==> config.mk <==
export PLATFORM = asap7
export DESIGN_NAME = seq_divider
export DESIGN_NICKNAME = d
export VERILOG_FILES = /design/src/rtl/div_pkg.sv /design/src/rtl/div_step.sv /design/src/rtl/seq_divider.sv
export SDC_FILE = /design/constraint.sdc
export NUM_CORES = 1
export LEC_CHECK = 0
export ABC_AREA = 1
export BUFFER_PORTS_ARGS = -buffer_cell BUFx3_ASAP7_75t_R
export CORE_UTILIZATION = 60
export CORNER = BC
export CTS_CLUSTER_DIAMETER = 50
export DETAILED_ROUTE_END_ITERATION = 7
export GPL_ROUTABILITY_DRIVEN = 1
export PLACE_DENSITY = 0.82
export RECOVER_POWER = 25
export SLEW_MARGIN = 20
export SYNTH_ARGS = -nofsm -noshare
export SYNTH_HDL_FRONTEND = slang
export SYNTH_SLANG_ARGS = --single-unit
==> constraint.sdc <==
# times in ps, capacitances in fF
create_clock -name clk_100MHz -period 290 [get_ports clk_100MHz]
set_input_delay 58 -clock clk_100MHz [delete_from_list [all_inputs] [get_ports clk_100MHz]]
set_output_delay 58 -clock clk_100MHz [all_outputs]
set_load 0.5 [all_outputs]
==> src/rtl/div_pkg.sv <==
// rtl/div_pkg.sv - shared types and constants for the sequential divider
package div_pkg;

    localparam logic [1:0] ST_IDLE = 2'd0;
    localparam logic [1:0] ST_CALC = 2'd1;
    localparam logic [1:0] ST_FIX  = 2'd2;
    localparam logic [1:0] ST_DONE = 2'd3;

    typedef enum logic [1:0] {
        IDLE = ST_IDLE,
        CALC = ST_CALC,
        FIX  = ST_FIX,
        DONE = ST_DONE
    } state_t;

    // Wide enough for any practical N; callers slice the low N bits.
    localparam logic [63:0] DIV_ZERO_Q = '1;

    function automatic int cnt_width(input int n);
        return $clog2(n + 1);
    endfunction

endpackage

==> src/rtl/div_step.sv <==
// rtl/div_step.sv - one combinational non-restoring shift and add/subtract step
module div_step #(
    parameter int N = 8
) (
    input  logic [N:0]   p,
    input  logic [N-1:0] a,
    input  logic [N-1:0] v,
    output logic [N:0]   p_next,
    output logic [N-1:0] a_next,
    output logic         q_bit
);

    logic [N:0] p_sh;

    assign p_sh = {p[N-1:0], a[N-1]};

    // The sign of the partial remainder before the shift selects the operation.
    always_comb begin
        if (p[N]) begin
            p_next = p_sh + {1'b0, v};
        end else begin
            p_next = p_sh - {1'b0, v};
        end
    end

    assign q_bit  = ~p_next[N];
    assign a_next = {a[N-2:0], 1'b0};

endmodule

==> src/rtl/seq_divider.sv <==
// rtl/seq_divider.sv - iterative non-restoring divider; DIV_SIGNED_EN selects two's-complement operands
module seq_divider
    import div_pkg::*;
#(
    parameter int N = 8
) (
    input  logic         clk_100MHz,
    input  logic         rst_n,
    input  logic         start,
    input  logic [N-1:0] data_inD,
    input  logic [N-1:0] data_inV,
    output logic [N-1:0] quotient,
    output logic [N-1:0] remainder,
    output logic         busy,
    output logic         done,
    output logic         div_by_zero
);

    localparam int CNT_W = cnt_width(N);

    state_t             state;
    state_t             state_nx;
    logic [CNT_W-1:0]   cnt;
    logic [N:0]         p;
    logic [N-1:0]       a;
    logic [N-1:0]       v_mag;
    logic [N:0]         p_step;
    logic [N-1:0]       a_step;
    logic               q_bit;
    logic               zero_div;
    logic [N-1:0]       d_mag_in;
    logic [N-1:0]       v_mag_in;
    logic [N-1:0]       r_mag;
    logic [N-1:0]       q_res;
    logic [N-1:0]       r_res;

    assign zero_div = (data_inV == '0);

    // A negative partial remainder is restored once, after the last step.
    assign r_mag = p[N] ? (p[N-1:0] + v_mag) : p[N-1:0];

`ifdef DIV_SIGNED_EN
    logic d_neg;
    logic v_neg;

    assign d_mag_in = data_inD[N-1] ? -data_inD : data_inD;
    assign v_mag_in = data_inV[N-1] ? -data_inV : data_inV;
    assign q_res    = (d_neg ^ v_neg) ? -a : a;
    assign r_res    = d_neg ? -r_mag : r_mag;
`else
    assign d_mag_in = data_inD;
    assign v_mag_in = data_inV;
    assign q_res    = a;
    assign r_res    = r_mag;
`endif

    div_step #(.N(N)) u_step (
        .p      (p),
        .a      (a),
        .v      (v_mag),
        .p_next (p_step),
        .a_next (a_step),
        .q_bit  (q_bit)
    );

    always_ff @(posedge clk_100MHz or negedge rst_n) begin
        if (!rst_n) begin
            state <= IDLE;
        end else begin
            state <= state_nx;
        end
    end

    always_comb begin
        state_nx = state;
        busy     = 1'b0;
        done     = 1'b0;
        case (state)
            IDLE: begin
                if (start) begin
                    state_nx = zero_div ? DONE : CALC;
                end
            end
            CALC: begin
                busy = 1'b1;
                if (cnt == CNT_W'(1)) begin
                    state_nx = FIX;
                end
            end
            FIX: begin
                busy     = 1'b1;
                state_nx = DONE;
            end
            DONE: begin
                done     = 1'b1;
                state_nx = IDLE;
            end
            default: state_nx = IDLE;
        endcase
    end

    always_ff @(posedge clk_100MHz or negedge rst_n) begin
        if (!rst_n) begin
            cnt         <= '0;
            p           <= '0;
            a           <= '0;
            v_mag       <= '0;
            quotient    <= '0;
            remainder   <= '0;
            div_by_zero <= 1'b0;
`ifdef DIV_SIGNED_EN
            d_neg       <= 1'b0;
            v_neg       <= 1'b0;
`endif
        end else begin
            case (state)
                IDLE: begin
                    if (start && zero_div) begin
                        quotient    <= DIV_ZERO_Q[N-1:0];
                        remainder   <= data_inD;
                        div_by_zero <= 1'b1;
                    end else if (start) begin
                        p     <= '0;
                        a     <= d_mag_in;
                        v_mag <= v_mag_in;
                        cnt   <= CNT_W'(N);
`ifdef DIV_SIGNED_EN
                        d_neg <= data_inD[N-1];
                        v_neg <= data_inV[N-1];
`endif
                    end
                end
                CALC: begin
                    p   <= p_step;
                    a   <= a_step | {{(N-1){1'b0}}, q_bit};
                    cnt <= cnt - CNT_W'(1);
                end
                FIX: begin
                    quotient    <= q_res;
                    remainder   <= r_res;
                    div_by_zero <= 1'b0;
                end
                default: ;
            endcase
        end
    end

endmodule

== After elaboration in Yosys (flattened, before gate mapping) ==
Index checks and enable logic that the tools add are counted.

* Bits of input ports: 19
* Word-level logic and storage cells: 56
* Register bits after elaboration: 48

* Add/sub/neg operators: 4
* Bitwise logic cells: 3
* Reductions and logical operators: 10
* Equality and inequality tests: 8
* Multiplexer cells: 23

{| class="wikitable"
|+ Operators by type and width
! kind !! count
|-
| case mux 8 bit (2 select lines) || 3
|-
| 2-to-1 mux 8 bit || 5
|-
| 2-to-1 mux 9 bit || 3
|-
| case mux 9 bit (2 select lines) || 1
|-
| adder 9 x 8 -> 9 bit || 1
|-
| subtractor 9 x 8 -> 9 bit || 1
|-
| adder 8 bit || 1
|-
| logical NOT 8 bit || 1
|-
| 2-to-1 mux 4 bit || 2
|-
| != test 2 bit (second input constant) || 4
|-
| bitwise OR 8 x 1 -> 8 bit || 1
|-
| case mux 2 bit (4 select lines) || 1
|-
| case mux 4 bit (2 select lines) || 1
|-
| 2-to-1 mux 2 bit || 3
|-
| AND reduction 3 bit || 2
|-
| == test 2 bit (second input constant) || 2
|-
| == test 4 x 1 -> 1 bit (second input constant) || 1
|-
| AND reduction 2 bit || 2
|-
| nonzero test 2 bit || 2
|-
| subtractor 4 x 1 -> 4 bit (second input constant) || 1
|-
| 2-to-1 mux 1 bit || 3
|-
| == test 2 x 1 -> 1 bit (second input constant) || 1
|-
| logical NOT 2 bit || 1
|-
| NOT 1 bit || 2
|-
| other kinds (3) || 3
|}

== Logic depth before layout (Yosys ltp) ==
Gate-level depths: netlist of the first run.

* Depth in word-level cells: 5
* Depth in mapped cells: 16

== By module ==
From an unflattened synthesis of the first run, not the netlist that was laid out.

* Cells, all modules: 442
* Area total of the unflattened synthesis: 55.739 sq um

{| class="wikitable"
|+ By module, submodules not included
! module !! area each (sq um) !! cells an instance !! seq. area each (sq um) !! times used
|-
| seq_divider || 42.457 || 316 || 18.196 || 1
|-
| div_step || 13.282 || 126 || 0.000 || 1
|}

== Least setup slack after synthesis of the first run ==
OpenSTA, ideal clock, no wires.

* Kind: flip-flop to flip-flop
* Start: register p[8]
* End: register p[7]
* Arrival time: 255.9 ps
* Clock period less this slack: 270.9 ps
* Buffers on the path: 2
* Path slack: 19.1 ps
* Stages on the path, launching flop included: 13
* Library setup time: 15.0 ps
* Cell sequence: DFFASRHQNx1 > BUFx12f > BUFx2 > OA21x2 > FAx1 > INVx1 > FAx1 > NAND2x1 > AO21x2 > NOR2x2 > NOR2x2 > AND2x2 > OAI21x1

* Cells in the longest elaborated chain, start to end: 2

{| class="wikitable"
|+ Ends and longest elaborated chain
! item !! line !! source
|-
| start: declaration || seq_divider.sv:24 || <nowiki>logic [N:0] p;</nowiki>
|-
| start signal: assignment || seq_divider.sv:134 || <nowiki>p <= p_step;</nowiki>
|-
| 2-to-1 mux 9 bit || div_step.sv:19 || <nowiki>if (p[N]) begin</nowiki>
|-
| case mux 9 bit (2 select lines) || seq_divider.sv:116 || <nowiki>case (state)</nowiki>
|}

Every way passes these cells.
A chain may end at the register's enable or synchronous reset.

== Final worst setup path of the first run ==
* Start: register p[8]
* End: register a[0]

* Cells in the longest elaborated chain, start to end: 4

{| class="wikitable"
|+ Ends and longest elaborated chain
! item !! line !! source
|-
| 2-to-1 mux 9 bit || div_step.sv:19 ||
|-
| NOT 1 bit || div_step.sv:26 || <nowiki>assign q_bit = ~p_next[N];</nowiki>
|-
| bitwise OR 8 x 1 -> 8 bit || seq_divider.sv:135 || <nowiki>a <= a_step | {{(N-1){1'b0}}, q_bit};</nowiki>
|-
| case mux 8 bit (2 select lines) || seq_divider.sv:116 ||
|-
| end signal: assignment || seq_divider.sv:124 || <nowiki>a <= d_mag_in;</nowiki>
|-
| end signal: assignment || seq_divider.sv:135 ||
|-
| end: declaration || seq_divider.sv:25 || <nowiki>logic [N-1:0] a;</nowiki>
|}

Every way passes these cells.

==> flow_summary.ini, run 1 <==
[clocking]
worst_setup_hold_path_clk_slew_ps = 32
cts_hold_buf = 0
tritoncts = done
numClockSinks = 48
cts_max_level = 2
clockRootBuffer = BUFx2_ASAP7_75t_R
cts_max_path_buffers = 2
worst_skew_pair.late_latency_ps = 42
number_of_buffers_created_by_cts = 5

[critical_path]
setup.worst_path.start_class = flop
worstPathBufferInverterCount = 2
worst_path_dominant_cell_family = compound AO/OA/AOI/OAI gates
worstPathCellList = BUFx6f > OA21x2 > FAx1 > NOR2x1 > INVx1 > NAND2x1 > OAI21x1 > NAND2x1 > AOI21x1 > AOI21x1 > OAI21x1 > OAI21x1 > NAND2x1
timing.rr.start = p[8]
cp-end-kind = flop
critical-path-max-stage-delay_ps = 60
critical_path_class = flop to flop
worstSetupStartpoint = p[8]
path_max_fanout = 19
slowest_stage = DFFASRHQNx1_ASAP7_75t_R
worst_ep_required_time_ps = 318
crit_arrival_ps = 310

[global_routing]
globalRoute.totalOverflow = 0
first_global_vias = 3180
grt_usage = 0.09387
grt_pass1_wl_um = 1497
grt_max_degree = 49

[sta]
min_period_ps = 281.5
period_utilisation_layout = 0.9705
slew_at_the_pin_with_the_worst_max_slew_slack_ps = 150.9
timing.clock.skew_ps = 4.379
setup_viol_count_final = 0
worst_max_slew_margin_expressed_relative_to_the_limit = 0.5285
rsz0062_at_grt = no
final.setup.tns_ps = 0
finalHoldViolCount = 0
final-max-slew-violation-count = 0
fmaxAchievable_ghz = 3.553

[power]
pwr_per_cell_area_nw_per_um2 = 38100
peakVddDrop_mv = 8.034
leakagePower_nw = 27.97

[floorplanning]
rows = 33
die_width_um = 11
fp.dieH_um = 11
floorplan.die_area_um2 = 121.0
pin_count = 38
start_util = 0.6086
core_area_um2 = 79.87

[layout]
n_antenna_cell = 0
fin_util = 0.7068
finish.net_count = 489
stdcell_area_um2 = 56.45
layout-drive-gt1-share = 0.2366
area_growth_syn_to_layout_pct = 16.14

[status]
outcome = finished clean

[worst_hold_path]
min-delay-path-class = input pin to flop
min-delay-start = data_inD[4]

[yosys]
netlist_instances = 373
synthesis.area_um2 = 48.61
syn_avg_cell_area_um2 = 0.1303
netlist.top_cell.by_area = DFFASRHQNx1_ASAP7_75t_R
netlist-cell-type-count = 39
synth_area_leaders = DFFASRHQNx1_ASAP7_75t_R, AO21x1_ASAP7_75t_R, INVx1_ASAP7_75t_R
ys_ff_latch = 48
number_of_warnings_printed_during_yosys_synthesis = 1
synth_top_area_frac = 0.3743
synth_seq_area_share = 0.3743

[route]
drt_pass1_iterations = 3
drc = 0
routed-via-count = 3398
m3WireLength_um = 473
routed-wl-m4_um = 79
drt-initial-drc-count = 58
ant_nets = 0
wirelength_um = 904
m2_routed_wirelength_after_detailed_routing_um = 327
via_per_inst = 6.399
post_drt_wl_per_cell_um = 1.702

[placement]
placement.io_buffers = 37
dpl-instance-area_um2 = 55.65
post-dp-hpwl_um = 726.9
globalplace.congestion = 0.5620

[flow_run]
cap_violations = 0
kinds of logic (layout without fill, tap and decap cells):
logic type,count (synthesis),count (layout),share of synthesized area
buffers and inverters,89,134,0.09808
adder cells (fa/ha/maj),5,5,0.02100
XOR/XNOR,13,13,0.04289
flip-flops,48,48,0.3743
AO/OA/AOI/OAI,118,118,0.2645
other,1,48,0.0008998
AND/OR/NAND/NOR,99,99,0.1983
metal layers:
layer / share of wire / GRT usage
M3: 0.52 / 0.2024
M6: 0 / 0
M2: 0.36 / 0.2084
M4: 0.087 / 0.02247
M5: 0.025 / 0.02232
M7: 0 / 0
worst register-to-register path: cells and delay by family, from the launching register on:
kind | cells | stage delay (ps)
compound gates | 6 | 99
flops | 1 | 60
simple gates | 4 | 43
buf+inv | 2 | 37
fa+ha+maj | 1 | 30
what timing repair did:
action,4_1_cts,5_1_grt
setup endpoints to repair,0,1
endpoints found under the hold margin,0,0
gates resized for setup,0,0
setup buffers,0,2
cell usage after synthesis, drive strengths merged:
cell / instances
INV: 76
AO21: 49
DFFASRHQN: 48
NOR2: 35
NAND2: 30
OAI21: 19
AOI21: 17
AND3: 13
BUF: 13
AND2: 11
XOR2: 10
AOI22: 9
OA21: 6
AO32: 5
FA: 5
AO22: 4
NAND3: 4
AO221: 3
OR2: 3
XNOR2: 3
AOI211: 2
OA211: 2
OAI22: 2
AND4: 1
OR3: 1
OR5: 1
TIEHI: 1
placed cells by master, fill, tap and decap left out, drive strengths merged, types with 6 or more instances in the layout:
cell,count
OA21,6
AND2,11
BUF,57
DFFASRHQN,48
OAI21,19
AND3,13
AOI21,17
NAND2,30
AO21,49
XOR2,10
NOR2,35
TIEHI,48
AOI22,9
INV,77
per-stage QoR:
stage | total power [mW] | instances | setup slack [ps] | hold slack, ps
after floorplan | 1.822 | 420 | 19.09 | 37.40
after global placement | 1.998 | 522 | 22.19 | 38.47
after detailed placement | 2.025 | 522 | 18.59 | 38.90
after CTS | 2.144 | 529 | 12.28 | 26.73
after global routing | 2.233 | 531 | 1.113 | 24.44
final | 2.151 | 531 | 8.543 | 27.62
worst paths after layout:
kind                                end  slack (ps)  cells past startpoint
min in group asynchronous   quotient[6]          42                      1
setup reg to reg                   a[0]           9                     13
hold reg to reg             quotient[4]          38                      1
hold / removal             remainder[4]          28                      3
max in group asynchronous      v_mag[7]         218                      1
setup / recovery                   a[0]           9                     13
layout make-up:
type                       count  area [µm²]
tie                           48       2.100
sequential                    48       18.20
tap                           66       1.925
fill                         445       23.42
inverter                      76       3.485
clock buffer                   6      0.5395
clock inverter                 1      0.1021
multi-input combinational    235       25.60
timing repair buffer          51       4.505
sequential cells by signal, indices dropped and copies added (netlist names):
register / count
a: 8
p: 9
div_by_zero: 1
cnt: 4
quotient: 8
remainder: 8
v_mag: 8
state: 2
power breakdown:
| part | switching, mW | internal (mW) |
|---|---|---|
| clock network | 0.0816 | 0.0424 |
| registers | 0.135 | 0.422 |
| logic | 0.788 | 0.681 |
| total | 1.01 | 1.15 |
No activity file was read; power rests on OpenSTA's default activity.
==> inputs of run 2 (changes only) <==
--- a/config.mk
+++ b/config.mk
@@ -6,13 +6,16 @@
 export NUM_CORES = 1
 export LEC_CHECK = 0
 export ABC_AREA = 1
-export BUFFER_PORTS_ARGS = -buffer_cell BUFx3_ASAP7_75t_R
-export CORE_UTILIZATION = 60
+export CELL_PAD_IN_SITES_DETAIL_PLACEMENT = 0
+export CELL_PAD_IN_SITES_GLOBAL_PLACEMENT = 2
+export CORE_MARGIN = 0.75
+export CORE_UTILIZATION = 42
 export CORNER = BC
 export CTS_CLUSTER_DIAMETER = 50
 export DETAILED_ROUTE_END_ITERATION = 7
+export DONT_BUFFER_PORTS = 1
 export GPL_ROUTABILITY_DRIVEN = 1
-export PLACE_DENSITY = 0.82
+export PLACE_DENSITY_LB_ADDON = 0.1
 export RECOVER_POWER = 25
 export SLEW_MARGIN = 20
 export SYNTH_ARGS = -nofsm -noshare
==> flow_summary.ini, run 2 (synthesized netlist as in run 1, its figures left out) <==
[critical_path]
worst_ep_required_time_ps = 320
worst-r2r-setup-slack_ps = 15
worstSetupStartpoint = v_mag[0]
cp-end-kind = flop
critical_path_class = flop to flop
worstPathCellList = BUFx3 > OAI21x1 > OA21x2 > FAx1 > NAND2x1 > OAI21x1 > NAND2x1 > OAI21x1 > NAND2x1 > AOI21x1 > AOI211x1 > OAI21x1 > NAND2x1
slowest_stage = DFFASRHQNx1_ASAP7_75t_R
worst_path_dominant_cell_family = compound AO/OA/AOI/OAI gates
path_max_fanout = 6
setup.worst_path.start_class = flop
worstPathBufferInverterCount = 1
critical-path-max-stage-delay_ps = 62
timing.rr.start = v_mag[0]
critical_path.reg2reg.endpoint = a[0]
r2r_cells = 13
crit_arrival_ps = 305

[placement]
placement.io_buffers = 0
dpl.cell_count = 499
post-dp-hpwl_um = 753.4
globalplace.congestion = 0.5514
dpl-instance-area_um2 = 52.94
place_worst_setup_slack_ps = 19.34

[sta]
final-max-slew-violation-count = 0
rsz0062_at_grt = no
setup_viol_count_final = 0
timing.clock.skew_ps = 4.471
final_critical_path_setup_slack_ps = 15.06
worst_max_slew_margin_expressed_relative_to_the_limit = 0.5026
min_period_ps = 274.9
slew_at_the_pin_with_the_worst_max_slew_slack_ps = 159.2
finalHoldViolCount = 0
fmaxAchievable_ghz = 3.637
period_utilisation_layout = 0.9481
final.setup.tns_ps = 0

[clocking]
cts_max_level = 2
numClockSinks = 48
worst_setup_hold_path_clk_slew_ps = 22
number_of_buffers_created_by_cts = 5
worst_skew_pair.late_latency_ps = 45
clockRootBuffer = BUFx4_ASAP7_75t_R
cts_max_path_buffers = 2
tritoncts = done

[global_routing]
grt_max_degree = 49
globalRoute.totalOverflow = 0
grt_usage = 0.08238
grt_pass1_wl_um = 1574
first_global_vias = 3130

[route]
ant_nets = 0
via_per_inst = 6.377
drt-initial-drc-count = 28
routed-via-count = 3246
drc = 0
drt_pass1_iterations = 2
m2_routed_wirelength_after_detailed_routing_um = 406
m3WireLength_um = 468
wirelength_um = 963
post_drt_wl_per_cell_um = 1.892
routed-wl-m4_um = 64

[floorplanning]
die_width_um = 12.26
start_util = 0.4296
rows = 39
core_area_um2 = 113.2
fp.dieH_um = 12.26
pin_count = 38
floorplan.die_area_um2 = 150.3

[layout]
layout-drive-gt1-share = 0.1763
layout.cells.most_common = INVx1_ASAP7_75t_R
layout_common_cells = INVx1_ASAP7_75t_R, DFFASRHQNx1_ASAP7_75t_R, TIEHIx1_ASAP7_75t_R
finalNonFillerCells = 509
finish.net_count = 455
registers.top_by_ff_count = p
largest_register_ff_count = 9
area_growth_syn_to_layout_pct = 11.04
n_antenna_cell = 0
stdcell_area_um2 = 53.98

[flow_run]
cap_violations = 0

[power]
pwr_per_cell_area_nw_per_um2 = 38850
leakagePower_nw = 25.80
peakVddDrop_mv = 10.00

[worst_hold_path]
sink_of_the_worst_hold_path = remainder[4]
hold_depth = 2
min-delay-path-class = input pin to flop
min-delay-start = data_inD[4]

[status]
outcome = finished clean
==> run 2: final cells by class <==
type / count / area, µm²
Fill cell: 635 / 59.18
Inverter: 76 / 3.485
Clock inverter: 1 / 0.1021
Tie cell: 48 / 2.100
Clock buffer: 6 / 0.6853
Timing Repair Buffer: 17 / 1.531
Tap cell: 78 / 2.274
Multi-Input combinational cell: 235 / 25.60
Sequential cell: 48 / 18.20
==> run 2: worst max-delay path by stage <==
| stage | cells past startpoint | endpoint | slack [ps] |
|---|---|---|---|
| global placement | 13 | a[0] | 22 |
| CTS | 5 | busy | 6 |
| finish | 13 | a[0] | 15 |
| global route | 13 | a[0] | 4 |
| floorplan | 12 | p[7] | 19 |
| detailed placement | 13 | a[0] | 19 |
==> run 2: stage by stage <==
| step | total power, mW | util | hold WS [ps] |
|---|---|---|---|
| floorplan | 1.822 | - | 37.40 |
| global placement | 1.952 | 0.4679 | 38.51 |
| detailed placement | 1.960 | 0.4679 | 38.81 |
| CTS | 2.105 | 0.4755 | 14.26 |
| global route | 2.195 | 0.4770 | 13.91 |
| finish | 2.097 | 0.4770 | 15.52 |
==> run 2: per-layer routing <==
metal,vias up,global-route usage,share of wire
M4,20,0.02273,0.066
M3,124,0.1589,0.49
M7,-,0,0
M1,1261,-,-
M5,0,0.01967,0.024
M6,0,0,0
M2,1841,0.2022,0.42
==> run 2: power by group <==
| group | leakage, nW | internal [mW] | switching, mW |
|---|---|---|---|
| clock network | 0.614 | 0.0600 | 0.0812 |
| logic | 19.7 | 0.626 | 0.783 |
| registers | 5.53 | 0.423 | 0.125 |
| total | 25.8 | 1.11 | 0.989 |
==> run 2: what timing repair did <==
action	CTS	global route
hold buffers	1	0
hold endpoints to repair	48	0
gates resized for setup	0	0
setup buffers	0	2
setup endpoints to repair	0	1
==> inputs of run 3 (changes only) <==
--- a/config.mk
+++ b/config.mk
@@ -15,8 +15,10 @@
 export DETAILED_ROUTE_END_ITERATION = 7
 export DONT_BUFFER_PORTS = 1
 export GPL_ROUTABILITY_DRIVEN = 1
+export GPL_TIMING_DRIVEN = 0
 export PLACE_DENSITY_LB_ADDON = 0.1
 export RECOVER_POWER = 25
+export SKIP_LAST_GASP = 1
 export SLEW_MARGIN = 20
 export SYNTH_ARGS = -nofsm -noshare
 export SYNTH_HDL_FRONTEND = slang
==> constraint.sdc (replaced) <==
# times in ps, capacitances in fF
create_clock -name clk_100MHz -period 290 [get_ports clk_100MHz]
set_input_delay 58 -clock clk_100MHz [delete_from_list [all_inputs] [get_ports clk_100MHz]]
set_output_delay 58 -clock clk_100MHz [all_outputs]
set_load 1 [all_outputs]
==> flow_summary.ini, run 3 (synthesized netlist as in run 1, its figures left out) <==
[critical_path]
worst_ep_required_time_ps = 323
slowest_stage = DFFASRHQNx1_ASAP7_75t_R
r2r_cells = 14
critical_path_class = flop to flop
cp-end-kind = flop
worstPathCellList = BUFx12 > INVx8 > AOI21x1 > OAI21x1 > OA21x2 > FAx1 > NAND2x1 > OAI21x1 > NAND2x1 > OAI21x1 > NAND2x1 > AOI21x1 > XOR2x2 > AO22x2
setup.worst_path.start_class = flop
path_max_fanout = 7
critical-path-max-stage-delay_ps = 50
crit_arrival_ps = 312

[layout]
finish.net_count = 460
n_antenna_cell = 0
layout_common_cells = INVx1_ASAP7_75t_R, DFFASRHQNx1_ASAP7_75t_R, TIEHIx1_ASAP7_75t_R
stdcell_area_um2 = 54.60
fin_util = 0.4825
area_growth_syn_to_layout_pct = 12.33
layout-drive-gt1-share = 0.1899
largest_register_ff_count = 9
layout.cells.most_common = INVx1_ASAP7_75t_R
registers.top_by_ff_count = p

[floorplanning]
fp.dieH_um = 12.26
pin_count = 38
floorplan.die_area_um2 = 150.3
core_area_um2 = 113.2
rows = 39
die_width_um = 12.26
start_util = 0.4296

[sta]
slew_at_the_pin_with_the_worst_max_slew_slack_ps = 158.9
finalHoldViolCount = 0
final_critical_path_setup_slack_ps = 11.44
fmaxAchievable_ghz = 3.590
final-max-slew-violation-count = 0
period_utilisation_layout = 0.9606
timing.clock.skew_ps = 3.627
setup_viol_count_final = 0
worst_max_slew_margin_expressed_relative_to_the_limit = 0.5035
min_period_ps = 278.6

[clocking]
cts_max_path_buffers = 2
number_of_buffers_created_by_cts = 5
clockRootBuffer = BUFx4_ASAP7_75t_R
tritoncts = done
numClockSinks = 48
cts_max_level = 2
worst_setup_hold_path_clk_slew_ps = 21
worst_skew_pair.late_latency_ps = 45

[power]
pwr_per_cell_area_nw_per_um2 = 39180
leakagePower_nw = 26.28
post-layout-total-power_mw = 2.139
peakVddDrop_mv = 11.42

[route]
via_per_inst = 6.518
routed-via-count = 3357
drt_pass1_iterations = 2
wirelength_um = 968
drt-initial-drc-count = 67
drc = 0
post_drt_wl_per_cell_um = 1.880
ant_nets = 0

[placement]
placement.io_buffers = 0
globalplace.congestion = 0.5612
dpl-instance-area_um2 = 52.94
place_worst_setup_slack_ps = -0.4195
post-dp-hpwl_um = 751.5

[status]
outcome = finished clean

[global_routing]
grt_pass1_wl_um = 1568
grt_usage = 0.08306
first_global_vias = 3074
grt_max_degree = 49
globalRoute.totalOverflow = 0

[flow_run]
cap_violations = 0

[worst_hold_path]
hold_depth = 2
min-delay-path-class = input pin to flop
## run 3: path summary, 6_finish.rpt
check | start | endpoint | slack [ps]
worst min-delay path | data_inD[4] | remainder[4] | 14
min in group asynchronous | rst_n | quotient[6] | 44
worst max register to register | p[8] | p[6] | 11
worst max-delay path | p[8] | p[6] | 11
max in group asynchronous | rst_n | p[4] | 216
worst min register to register | a[1] | quotient[1] | 38
## run 3: routing by layer
layer,up-vias,global-route usage,wire length (µm)
M7,-,0,0
M6,0,0,0
M5,0,0.01967,24
M4,20,0.01845,74
M3,161,0.1574,446
M2,1904,0.2118,422
M1,1272,-,-
## run 3: final cells by class
type / count / area [µm²]
timing repair buffer: 9 / 0.7727
multi-input combinational: 235 / 25.62
tie: 48 / 2.100
buffer: 13 / 1.268
clock inverter: 1 / 0.08748
tap: 78 / 2.274
clock buffer: 7 / 0.7582
sequential: 48 / 18.20
inverter: 76 / 3.528
fill: 660 / 58.55
## run 3: power by group
group          switching, mW  internal, mW  leakage (nW)
Clock                 0.0851        0.0637         0.641
Sequential             0.114         0.423          5.53
Combinational          0.806         0.647          20.1
Total                   1.01          1.13          26.3
## run 3: stage by stage
stage	hold slack, ps	std cells	TNS [ps]
final	14.26	515	0
after global routing	12.10	515	-0.09515
after CTS	13.21	508	0
after detailed placement	38.87	498	-0.6713
after global placement	38.46	498	-4.520
after floorplan	37.40	420	0
## run 3: critical path: cells and delay by family, from the launching register on
family	cells	cell delay (ps)
DFF	1	50
adders and majority gates	1	22
AOI/OAI and AO/OA	7	87
xor gates and xnor gates	1	28
and+or+nand+nor	3	45
buffers and inverters	2	32
## run 3: timing repair
item / CTS / global route
hold buffers: 1 / 0
pin swaps: 0 / 9
resized for setup: 0 / 6
setup endpoints to repair: 4 / 5
setup buffers: 1 / 7
hold endpoints to repair: 48 / 0
